[config.mk]
export PLATFORM = asap7
export DESIGN_NAME = fetch_unit
export DESIGN_NICKNAME = d
export VERILOG_FILES = /design/src/rtl/fetch_unit.sv
export SDC_FILE = /design/constraint.sdc
export NUM_CORES = 1
export LEC_CHECK = 0
export ABC_AREA = 1
export BUFFER_PORTS_ARGS = -buffer_cell BUFx2_ASAP7_75t_R
export CAP_MARGIN = 15
export CORE_UTILIZATION = 57
export CORNER = WC
export CTS_BUF_LIST = BUFx4_ASAP7_75t_R
export DETAILED_ROUTE_END_ITERATION = 8
export GPL_TIMING_DRIVEN = 0
export HOLD_SLACK_MARGIN = 12.0
export PLACE_DENSITY_LB_ADDON = 0.08
export SKIP_CTS_REPAIR_TIMING = 1
export SLEW_MARGIN = 0
export SYNTH_ARGS = -nofsm -noshare
export SYNTH_HDL_FRONTEND = slang
export SYNTH_SLANG_ARGS = --single-unit
[constraint.sdc]
# times in ps, capacitances in fF
create_clock -name clock -period 570 [get_ports clock]
set_input_delay 57 -clock clock [delete_from_list [all_inputs] [get_ports clock]]
set_output_delay 57 -clock clock [all_outputs]
set_load 2 [all_outputs]
[src/rtl/fetch_unit.sv]
// fetch_unit: sequential word fetcher feeding an IF/ID register with handshake.
// Ports: clock, reset(n), readAddress/instruction to imem, redirect/redirect_pc,
//   if_valid/if_ready/if_instruction/if_pc to decode, done. Trace: FETCH_TRACE_EN.
module fetch_unit #(
  parameter int unsigned PROG_WORDS = 6,
  parameter logic [31:0] RESET_PC   = '0
) (
  input  logic        clock,
  input  logic        reset,
  output logic [31:0] readAddress,
  input  logic [31:0] instruction,
  input  logic        redirect,
  input  logic [31:0] redirect_pc,
  output logic        if_valid,
  input  logic        if_ready,
  output logic [31:0] if_instruction,
  output logic [31:0] if_pc,
  output logic        done
);

  typedef enum logic [1:0] {IDLE, RUN, DRAIN} state_t;

  localparam logic [31:0] LIMIT = 32'(PROG_WORDS);

  state_t      state;
  state_t      state_n;
  logic [31:0] pc;
  logic [31:0] pc_n;
  logic [31:0] pc_inc;
  logic        valid_n;
  logic        load;
  logic        take;

  function automatic logic in_range(input logic [31:0] a);
    return a < LIMIT;
  endfunction

  assign pc_inc      = pc + 32'd1;
  assign readAddress = pc;
  assign load        = (state == RUN) && (!if_valid || if_ready);
  assign done        = (state == DRAIN) && !if_valid;

  always_comb begin
    state_n = state;
    pc_n    = pc;
    valid_n = if_valid;
    take    = 1'b0;
    unique case (state)
      IDLE: begin
        pc_n    = RESET_PC;
        state_n = in_range(RESET_PC) ? RUN : DRAIN;
      end
      RUN: begin
        if (redirect) begin
          pc_n    = redirect_pc;
          valid_n = 1'b0;
          state_n = in_range(redirect_pc) ? RUN : DRAIN;
        end else if (load) begin
          take    = 1'b1;
          valid_n = 1'b1;
          pc_n    = pc_inc;
          if (!in_range(pc_inc))
            state_n = DRAIN;
        end else if (if_valid && if_ready) begin
          valid_n = 1'b0;
        end
      end
      DRAIN: begin
        // Only an in-range target may restart fetch.
        if (redirect && in_range(redirect_pc)) begin
          pc_n    = redirect_pc;
          valid_n = 1'b0;
          state_n = RUN;
        end else if (if_valid && if_ready) begin
          valid_n = 1'b0;
        end
      end
      default: state_n = IDLE;
    endcase
  end

  always_ff @(posedge clock or negedge reset) begin
    if (!reset)
      state <= IDLE;
    else
      state <= state_n;
  end

  always_ff @(posedge clock or negedge reset) begin
    if (!reset) begin
      pc             <= RESET_PC;
      if_valid       <= 1'b0;
      if_instruction <= '0;
      if_pc          <= '0;
    end else begin
      pc       <= pc_n;
      if_valid <= valid_n;
      if (take) begin
        if_instruction <= instruction;
        if_pc          <= pc;
      end
    end
  end

`ifdef FETCH_TRACE_EN
  logic redir_go;
  assign redir_go = redirect &&
    ((state == RUN) || ((state == DRAIN) && in_range(redirect_pc)));

  always @(posedge clock) begin
    if (reset && take)
      $display("%0t fetch pc=%0d instr=%b", $time, pc, instruction);
    if (reset && redir_go)
      $display("%0t redirect pc %0d -> %0d", $time, pc, redirect_pc);
  end
`endif

endmodule
==> results.sh, run 1 <==
export IMPL_layout_drive_gt1_share_pct=36.6
export IMPL_grt_max_degree=39
export IMPL_synthToLayoutAreaGrowth_pct=31.4
export IMPL_drc_errors=0
export IMPL_grt_pass1_vias=6584
export IMPL_rr_startpoint="readAddress[1]"
export IMPL_post_route_util_pct=76.6
export IMPL_clockPowerShare_pct=7.4
export IMPL_syn_area_sq_um=91.1
export IMPL_start_kind="register"
export IMPL_cts_num_sinks=99
export IMPL_rrSetupSlack_ps=14
export IMPL_intPower_w=0.000620
export IMPL_synth_distinct_cells=33
export IMPL_die_w_um=14.6
export IMPL_stdcell_count=1186
export IMPL_place_inst=1069
export IMPL_setup_viol=0
export IMPL_cts_tree="built"
export IMPL_syn_instance_count=712
export IMPL_routabilityCongestion=0.576
export IMPL_drv_slew=0
export IMPL_fillers=885
export IMPL_drt_pass1_iterations=4
export IMPL_overflow=0
export IMPL_hold_start="redirect_pc[29]"
export IMPL_clock_skew_ps=8.66
export IMPL_clkTransAtPathRegs_ps=47
export IMPL_required_ps=647
export IMPL_hold_depth=3
export IMPL_end_kind="register"
export IMPL_seqPwrFrac_pct=30.9
export IMPL_vias=7527
export IMPL_crit_arrival_ps=633
export IMPL_start_util_pct=58.3
export IMPL_fin_nets=1158
export IMPL_max_cap_violations=0
export IMPL_fin_crit_sh_pct=97.6
export IMPL_switching_power_w=0.000491
export IMPL_ff2ff_path_depth=10
export IMPL_die_area_sq_um=214
export IMPL_pwr_share_comb_pct=61.7
export IMPL_postRouteAntennaNets=0
export IMPL_drt_wl_total_um=2170
export IMPL_core_area_sq_um=156
export IMPL_setup_tns_ps=0
export IMPL_path_max_fanout=5
export IMPL_p_sw_share_pct=44.2
export IMPL_drt_iter0_markers=126
export IMPL_wl_per_cell_um=1.83
export IMPL_powerDensity_nw_per_um2=9300
export IMPL_p_leak_nw=1090
export IMPL_die_h_um=14.6
export IMPL_holdPathEnd="readAddress[29]"
export IMPL_clk_latency_ps=99
export IMPL_htree_levels=3
export IMPL_place_hpwl_um=1590
export IMPL_worstHoldPathType="in2reg"
export IMPL_io_buffers=165
export IMPL_numCtsBuffers=9
export IMPL_syn_avg_cell_area_sq_um=0.128
export IMPL_status="completed"
export IMPL_yosys_warnings=1
export IMPL_track_usage_pct=11.6
export IMPL_path_class="reg2reg"
export IMPL_tightestPinTransition_ps=199
export IMPL_diodes=0
export IMPL_clk_path_buf_depth=2
export IMPL_peakVddDrop_v=0.00275
export IMPL_finalHoldViolCount=0
export IMPL_io_pins=166
export IMPL_min_period_ps=556
export IMPL_max_freq_ghz=1.80
export IMPL_place_area_sq_um=111
export IMPL_relSlewSlack_pct=37.7
export IMPL_vias_per_cell=6.35
export IMPL_regToRegEndpoint="state[1]"
export IMPL_final_area_sq_um=120
export IMPL_synth_seq_area_share_pct=41.2
export IMPL_grt_pass1_wl_um=3180
export IMPL_clock_root_buffer="BUFx4"
export IMPL_rows=46
export IMPL_synth_seq_cells=99
[cell usage in the layout, fill, tap and decap left out, drive strengths merged, types with 14 or more instances in the layout]
cell type / synthesis / final
AO32: 27 / 27
XOR2: 16 / 16
NOR2: 130 / 130
AND2: 14 / 14
DFFASRHQN: 99 / 99
TIEHI: 1 / 99
OAI21: 17 / 17
NAND2: 83 / 84
INV: 132 / 138
BUF: 38 / 315
OA21: 29 / 29
AO21: 68 / 68
AOI21: 19 / 19
[critical path: stages, from the launching register on]
cell         delay (ps)
DFFASRHQNx1         127
NOR2x2               48
NAND2x2              50
NOR2x2               50
NAND3x2              62
NOR3x2               40
XOR2x2               62
NOR2x1               19
NAND2x1              32
OAI21x1              20
OAI21x1              19
[worst max path at each step]
stage,startpoint,endpoint,cells past startpoint
after floorplan,readAddress[1],state[1],10
after global placement,readAddress[1],state[1],10
after detailed placement,readAddress[1],state[1],10
after CTS,readAddress[1],state[1],10
after global routing,readAddress[1],state[1],10
final,readAddress[1],state[1],10
[cell families after synthesis]
logic type	after synthesis	share of synthesized area, %
and+or+nand+nor	263	27.7
buffers and inverters	170	9.83
AOI/OAI and AO/OA	162	18.2
DFF	99	41.2
xor gates and xnor gates	17	3.01
other	1	0.0480
[state kept, by name, summed over array words and instances (netlist names)]
name and flops:
if_pc 32, readAddress 32, if_valid 1, state 2
if_instruction 32
[power by group through the flow]
| stage | clock (W) | combinational (W) | sequential (W) |
|---|---|---|---|
| floorplan | 0 | 0.000511 | 0.000342 |
| global placement | 0 | 0.000656 | 0.000349 |
| detailed placement | 0 | 0.000662 | 0.000350 |
| CTS | 0.0000828 | 0.000665 | 0.000345 |
| global route | 0.0000878 | 0.000721 | 0.000349 |
| finish | 0.0000822 | 0.000687 | 0.000343 |
[layer usage]
| layer | wire length (um) | vias up | track usage (%) |
|---|---|---|---|
| M2 | 757 | 3984 | 27.4 |
| M7 | 0 | - | 0 |
| M1 | - | 2883 | - |
| M6 | 0 | 0 | 0 |
| M3 | 1070 | 560 | 22.8 |
| M4 | 249 | 100 | 2.70 |
| M5 | 93 | 0 | 3.80 |
[metrics by stage]
step | hold slack (ps) | total power (W) | setup slack [ps]
global route | 12.6 | 0.00116 | -0.598
floorplan | 28.8 | 0.000853 | 30.1
finish | 16.7 | 0.00111 | 13.8
CTS | -42.1 | 0.00109 | -10.3
global placement | 93.2 | 0.00101 | -9.69
detailed placement | 74.9 | 0.00101 | -9.81
[area by class of cell]
cell class / instances / area (sq um) / area share [%]
Sequential cell: 99 / 37.5 / 31.4
Inverter: 132 / 5.86 / 4.90
Multi-Input combinational cell: 443 / 44.7 / 37.3
Timing Repair Buffer: 268 / 20.1 / 16.8
Clock buffer: 9 / 0.919 / 0.767
Clock inverter: 6 / 0.510 / 0.426
Tie cell: 99 / 4.33 / 3.62
Buffer: 38 / 3.09 / 2.58
Tap cell: 92 / 2.68 / 2.24
[cells in the mapped netlist, drive strengths merged]
| cell | number | area (sq um) |
|---|---|---|
| AND4 | 1 | 0.102 |
| OAI22 | 2 | 0.292 |
| OR5 | 1 | 0.117 |
| NOR2 | 130 | 11.5 |
| OAI21 | 17 | 1.98 |
| XNOR2 | 1 | 0.160 |
| INV | 132 | 5.86 |
| NAND3 | 7 | 1.52 |
| OA21 | 29 | 2.96 |
| OR2 | 3 | 0.262 |
| DFFASRHQN | 99 | 37.5 |
| AND3 | 3 | 0.262 |
| AND2 | 14 | 1.22 |
| TIEHI | 1 | 0.0437 |
| AOI21 | 19 | 2.22 |
| NOR3 | 8 | 1.55 |
| NAND2 | 83 | 7.44 |
| AO21 | 68 | 5.95 |
| AO32 | 27 | 3.15 |
| OR3 | 5 | 0.437 |
| XOR2 | 16 | 2.58 |
| OR4 | 8 | 0.816 |
| BUF | 38 | 3.09 |
(Power assumes the default switching activity.)
==> inputs of run 2 (changes only) <==
Settings changed: CORE_MARGIN set to 2, CORE_UTILIZATION 57 to 55.
==> results.sh, run 2 (synthesized netlist as in run 1, its figures left out) <==
export IMPL_layout_drive_gt1_share_pct=36.9
export IMPL_wl_per_cell_um=1.99
export IMPL_drt_iter0_markers=184
export IMPL_mostFrequentLayoutCells="BUFx2, INVx1, NOR2x1, DFFASRHQNx1, TIEHIx1"
export IMPL_worstSetupStartpoint="readAddress[1]"
export IMPL_track_usage_pct=9.24
export IMPL_rsz0062_at_grt="false"
export IMPL_peakVddDrop_v=0.00265
export IMPL_hold_worst_slack_ps=17.1
export IMPL_status="completed"
export IMPL_end_kind="register"
export IMPL_path_class="reg2reg"
export IMPL_routabilityCongestion=0.574
export IMPL_io_buffers=165
export IMPL_start_kind="register"
export IMPL_finalHoldViolCount=0
export IMPL_post_route_util_pct=74.2
export IMPL_rows=47
export IMPL_grt_pass1_vias=6301
export IMPL_worstHoldPathType="in2reg"
export IMPL_drt_wl_total_um=2380
export IMPL_drc_errors=0
export IMPL_powerDensity_nw_per_um2=9300
export IMPL_vias=7618
export IMPL_fin_nets=1165
export IMPL_place_hpwl_um=1760
export IMPL_place_ws_ps=-10.8
export IMPL_max_cap_violations=0
export IMPL_required_ps=645
export IMPL_postRouteAntennaNets=0
export IMPL_cts_tree="built"
export IMPL_overflow=0
export IMPL_min_period_ps=548
export IMPL_cp_endpoint="state[1]"
export IMPL_vias_per_cell=6.37
export IMPL_io_pins=166
export IMPL_diodes=0
export IMPL_path_max_fanout=5
export IMPL_clk_latency_ps=98
export IMPL_start_util_pct=56.1
export IMPL_crit_arrival_ps=623
export IMPL_die_area_sq_um=285
export IMPL_drt_pass1_iterations=4
export IMPL_drv_slew=0
export IMPL_cpMaxStageDelayCell="DFFASRHQNx1"
export IMPL_power_w=0.00112
export IMPL_regToRegEndpoint="state[1]"
export IMPL_synthToLayoutAreaGrowth_pct=32.2
export IMPL_critPathBufInv=0
export IMPL_crit_cells=10
export IMPL_clk_path_buf_depth=2
export IMPL_htree_levels=3
export IMPL_max_freq_ghz=1.83
export IMPL_clkTransAtPathRegs_ps=46
export IMPL_core_area_sq_um=162
export IMPL_crit_family="simple AND/OR/NAND/NOR gates"
export IMPL_setup_viol=0
export IMPL_cts_num_sinks=99
export IMPL_clock_skew_ps=8.00
export IMPL_relSlewSlack_pct=35.6
export IMPL_tightestPinTransition_ps=206
export IMPL_die_w_um=16.9
export IMPL_final_common_cell="BUFx2"
export IMPL_numCtsBuffers=9
export IMPL_clock_root_buffer="BUFx4"
export IMPL_fin_crit_sh_pct=96.1
export IMPL_die_h_um=16.9
export IMPL_ff2ff_path_depth=10
export IMPL_layout_setup_ws_ps=22.3
export IMPL_rrSetupSlack_ps=22
export IMPL_max_stage_delay_ps=124
export IMPL_p_leak_nw=1100
export IMPL_grt_max_degree=37
export IMPL_crit_chain="NOR2x2, NAND2x2, NOR2x2, NAND3x2, NOR3x2, XOR2x2, NOR2x1, NAND2x1, OAI21x1, OAI21x1"
export IMPL_rr_startpoint="readAddress[1]"
export IMPL_grt_pass1_wl_um=3380
[run 2: cell types whose count changed in the layout (fill, tap and decap cells not counted)]
cell,change
INVx4,-1
BUFx2,+7
NOR2x1,+1
INVx2,+2
INVx6,-1
CKINVDCx5p33,+1
NOR2x2,-1
[run 2: area by class of cell]
cell class | count | area (sq um)
buffer | 38 | 3.09
clock buffer | 9 | 0.919
clock inverter | 7 | 0.744
fill | 918 | 42.0
inverter | 132 | 5.86
multi-input combinational | 443 | 44.6
sequential | 99 | 37.5
tap | 94 | 2.74
tie | 99 | 4.33
timing repair buffer | 275 | 20.6
[run 2: worst min path at each step]
stage | startpoint | endpoint | slack [ps] | depth (start not counted)
after CTS | reset | if_instruction[20] | -39 | 1
after global routing | redirect_pc[15] | readAddress[15] | 12 | 3
after global placement | instruction[1] | if_instruction[1] | 93 | 2
final | redirect_pc[15] | readAddress[15] | 17 | 3
after floorplan | reset | if_instruction[0] | 29 | 0
after detailed placement | reset | if_instruction[20] | 78 | 1
[run 2: worst register-to-register path: stages (launching register included)]
cell and delay [ps]:
DFFASRHQNx1 124, NOR2x2 46, NAND2x2 49, NOR2x2 51, NAND3x2 60, NOR3x2 42, XOR2x2 63, NOR2x1 19
NAND2x1 31, OAI21x1 20, OAI21x1 20
[run 2: routing by layer]
layer	vias up	routed length [um]	track usage, %
M1	2896	-	-
M2	4071	855	21.6
M3	549	1160	18.1
M4	102	256	2.75
M5	0	104	2.65
M6	0	0	0
M7	-	0	0
[run 2: power by group]
part | switching [W] | leakage (nW) | internal, W
clock network | 0.0000561 | 22.8 | 0.0000266
logic | 0.000374 | 845 | 0.000320
registers | 0.0000666 | 229 | 0.000276
[run 2: stage by stage]
stage / area [sq um] / std cells / TNS [ps]
after floorplan: 95.4 / 810 / 0
after global placement: 110 / 1069 / -8.43
after detailed placement: 111 / 1071 / -11.8
after CTS: 112 / 1087 / -14.5
after global routing: 120 / 1196 / 0
final: 120 / 1196 / 0
==> inputs of run 3 (changes only) <==
Settings changed: CORE_MARGIN 2 to 0.5.
Clock period 570 ps to 506 ps, I/O delays scaled along.
==> results.sh, run 3 (synthesized netlist as in run 1, its figures left out) <==
export IMPL_start_kind="register"
export IMPL_diodes=0
export IMPL_p_sw_share_pct=43.9
export IMPL_grt_pass1_vias=6369
export IMPL_pwr_share_comb_pct=62.2
export IMPL_io_pins=166
export IMPL_grt_pass1_wl_um=3040
export IMPL_vias_per_cell=6.27
export IMPL_place_inst=1072
export IMPL_cts_num_sinks=99
export IMPL_finalHoldViolCount=0
export IMPL_path_class="reg2reg"
export IMPL_drv_slew=0
export IMPL_numCtsBuffers=9
export IMPL_place_hpwl_um=1500
export IMPL_peakVddDrop_v=0.00291
export IMPL_setup_tns_ps=-42.0
export IMPL_wl_m3_um=1050
export IMPL_stdcell_count=1225
export IMPL_seqPwrFrac_pct=30.1
export IMPL_overflow=0
export IMPL_fin_crit_sh_pct=105
export IMPL_drt_wl_total_um=2080
export IMPL_routabilityCongestion=0.590
export IMPL_start_util_pct=56.1
export IMPL_clk_latency_ps=100
export IMPL_wl_m4_um=219
export IMPL_fin_nets=1194
export IMPL_clockPowerShare_pct=7.7
export IMPL_end_kind="register"
export IMPL_drc_errors=0
export IMPL_violations="setup timing"
export IMPL_core_area_sq_um=162
export IMPL_max_cap_violations=0
export IMPL_cts_tree="built"
export IMPL_mostFrequentLayoutCells="BUFx2, INVx1, NOR2x1, DFFASRHQNx1, TIEHIx1"
export IMPL_clkTransAtPathRegs_ps=45
export IMPL_vias=7682
export IMPL_die_area_sq_um=192
export IMPL_relSlewSlack_pct=55.7
export IMPL_worstHoldPathType="in2reg"
export IMPL_die_w_um=13.9
export IMPL_final_common_cell="BUFx2"
export IMPL_rows=47
export IMPL_drt_pass1_iterations=4
export IMPL_die_h_um=13.9
export IMPL_layout_drive_gt1_share_pct=39.3
export IMPL_required_ps=576
export IMPL_powerDensity_nw_per_um2=10300
export IMPL_wl_per_cell_um=1.70
export IMPL_setup_viol=2
export IMPL_io_buffers=165
export IMPL_track_usage_pct=12.3
export IMPL_min_period_ps=530
export IMPL_p_leak_nw=1140
export IMPL_clock_root_buffer="BUFx4"
export IMPL_clk_path_buf_depth=2
export IMPL_status="finished, violations left"
export IMPL_grt_max_degree=34
export IMPL_synthToLayoutAreaGrowth_pct=35.8
export IMPL_crit_arrival_ps=600
export IMPL_layout_setup_ws_ps=-24.0
export IMPL_post_route_util_pct=76.2
export IMPL_path_max_fanout=5
export IMPL_m2_length_um=733
export IMPL_intPower_w=0.000716
export IMPL_tightestPinTransition_ps=142
export IMPL_htree_levels=3
export IMPL_switching_power_w=0.000562
export IMPL_drt_iter0_markers=108
export IMPL_clock_skew_ps=7.95
export IMPL_max_freq_ghz=1.89
export IMPL_rsz0062_at_grt="true"
export IMPL_postRouteAntennaNets=0
[run 3: changes by cell type in the layout (fill, tap and decap cells not counted), sizes merged]
cell	delta
BUF	+30
INV	-2
CKINVDC	+1
[run 3: worst max-delay path, cell delays in order, from the launching register on]
cell and delay [ps]:
DFFASRHQNx1 96, BUFx6f 35, NOR2x2 24, NAND2x2 46
NOR2x2 47, NAND3x2 57, NOR3x2 39, XOR2x2 63
NOR2x1 19, NAND2x1 31, OAI21x1 20, OAI21x1 19
[run 3: area by class of cell]
type                            count  area [sq um]
Fill cell                         886          38.7
Buffer                             38          3.09
Multi-Input combinational cell    443          45.2
Tie cell                           99          4.33
Clock inverter                      6          1.01
Clock buffer                       10          1.02
Timing Repair Buffer              304          22.9
Inverter                          132          5.88
Tap cell                           94          2.74
Sequential cell                    99          37.5
[run 3: metal layers]
layer / global-route usage (%) / share of wire (%) / up-vias
M7: 0 / 0 / -
M6: 0 / 0 / 0
M5: 4.54 / 4.0 / 0
M4: 2.36 / 11 / 126
M3: 23.9 / 50 / 552
M2: 29.7 / 35 / 4050
M1: - / - / 2954
[run 3: path summary, 6_finish.rpt]
path	start	end	slack, ps	cells after the start
worst min register to register	if_valid	if_valid	97	1
min in group asynchronous	reset	if_pc[30]	40	5
worst max register to register	readAddress[2]	state[1]	-24	11
worst min-delay path	if_ready	if_valid	24	5
max in group asynchronous	reset	if_pc[10]	370	6
worst max-delay path	readAddress[2]	state[1]	-24	11
[run 3: power by group through the flow]
stage	logic [W]	registers (W)	clock network, W
detailed placement	0.000743	0.000394	0
global placement	0.000738	0.000393	0
finish	0.000796	0.000385	0.0000991
global route	0.000834	0.000391	0.000105
CTS	0.000747	0.000389	0.000100
floorplan	0.000576	0.000385	0
[run 3: metrics by stage]
step,worst slack [ps],hold WS (ps),cell area (sq um),total power (W)
final,-24.0,24.0,124,0.00128
after global routing,-40.6,18.8,124,0.00133
after CTS,-68.5,-46.1,113,0.00124
after detailed placement,-68.1,73.6,111,0.00114
after global placement,-69.0,86.8,110,0.00113
after floorplan,-31.8,22.4,95.4,0.000961
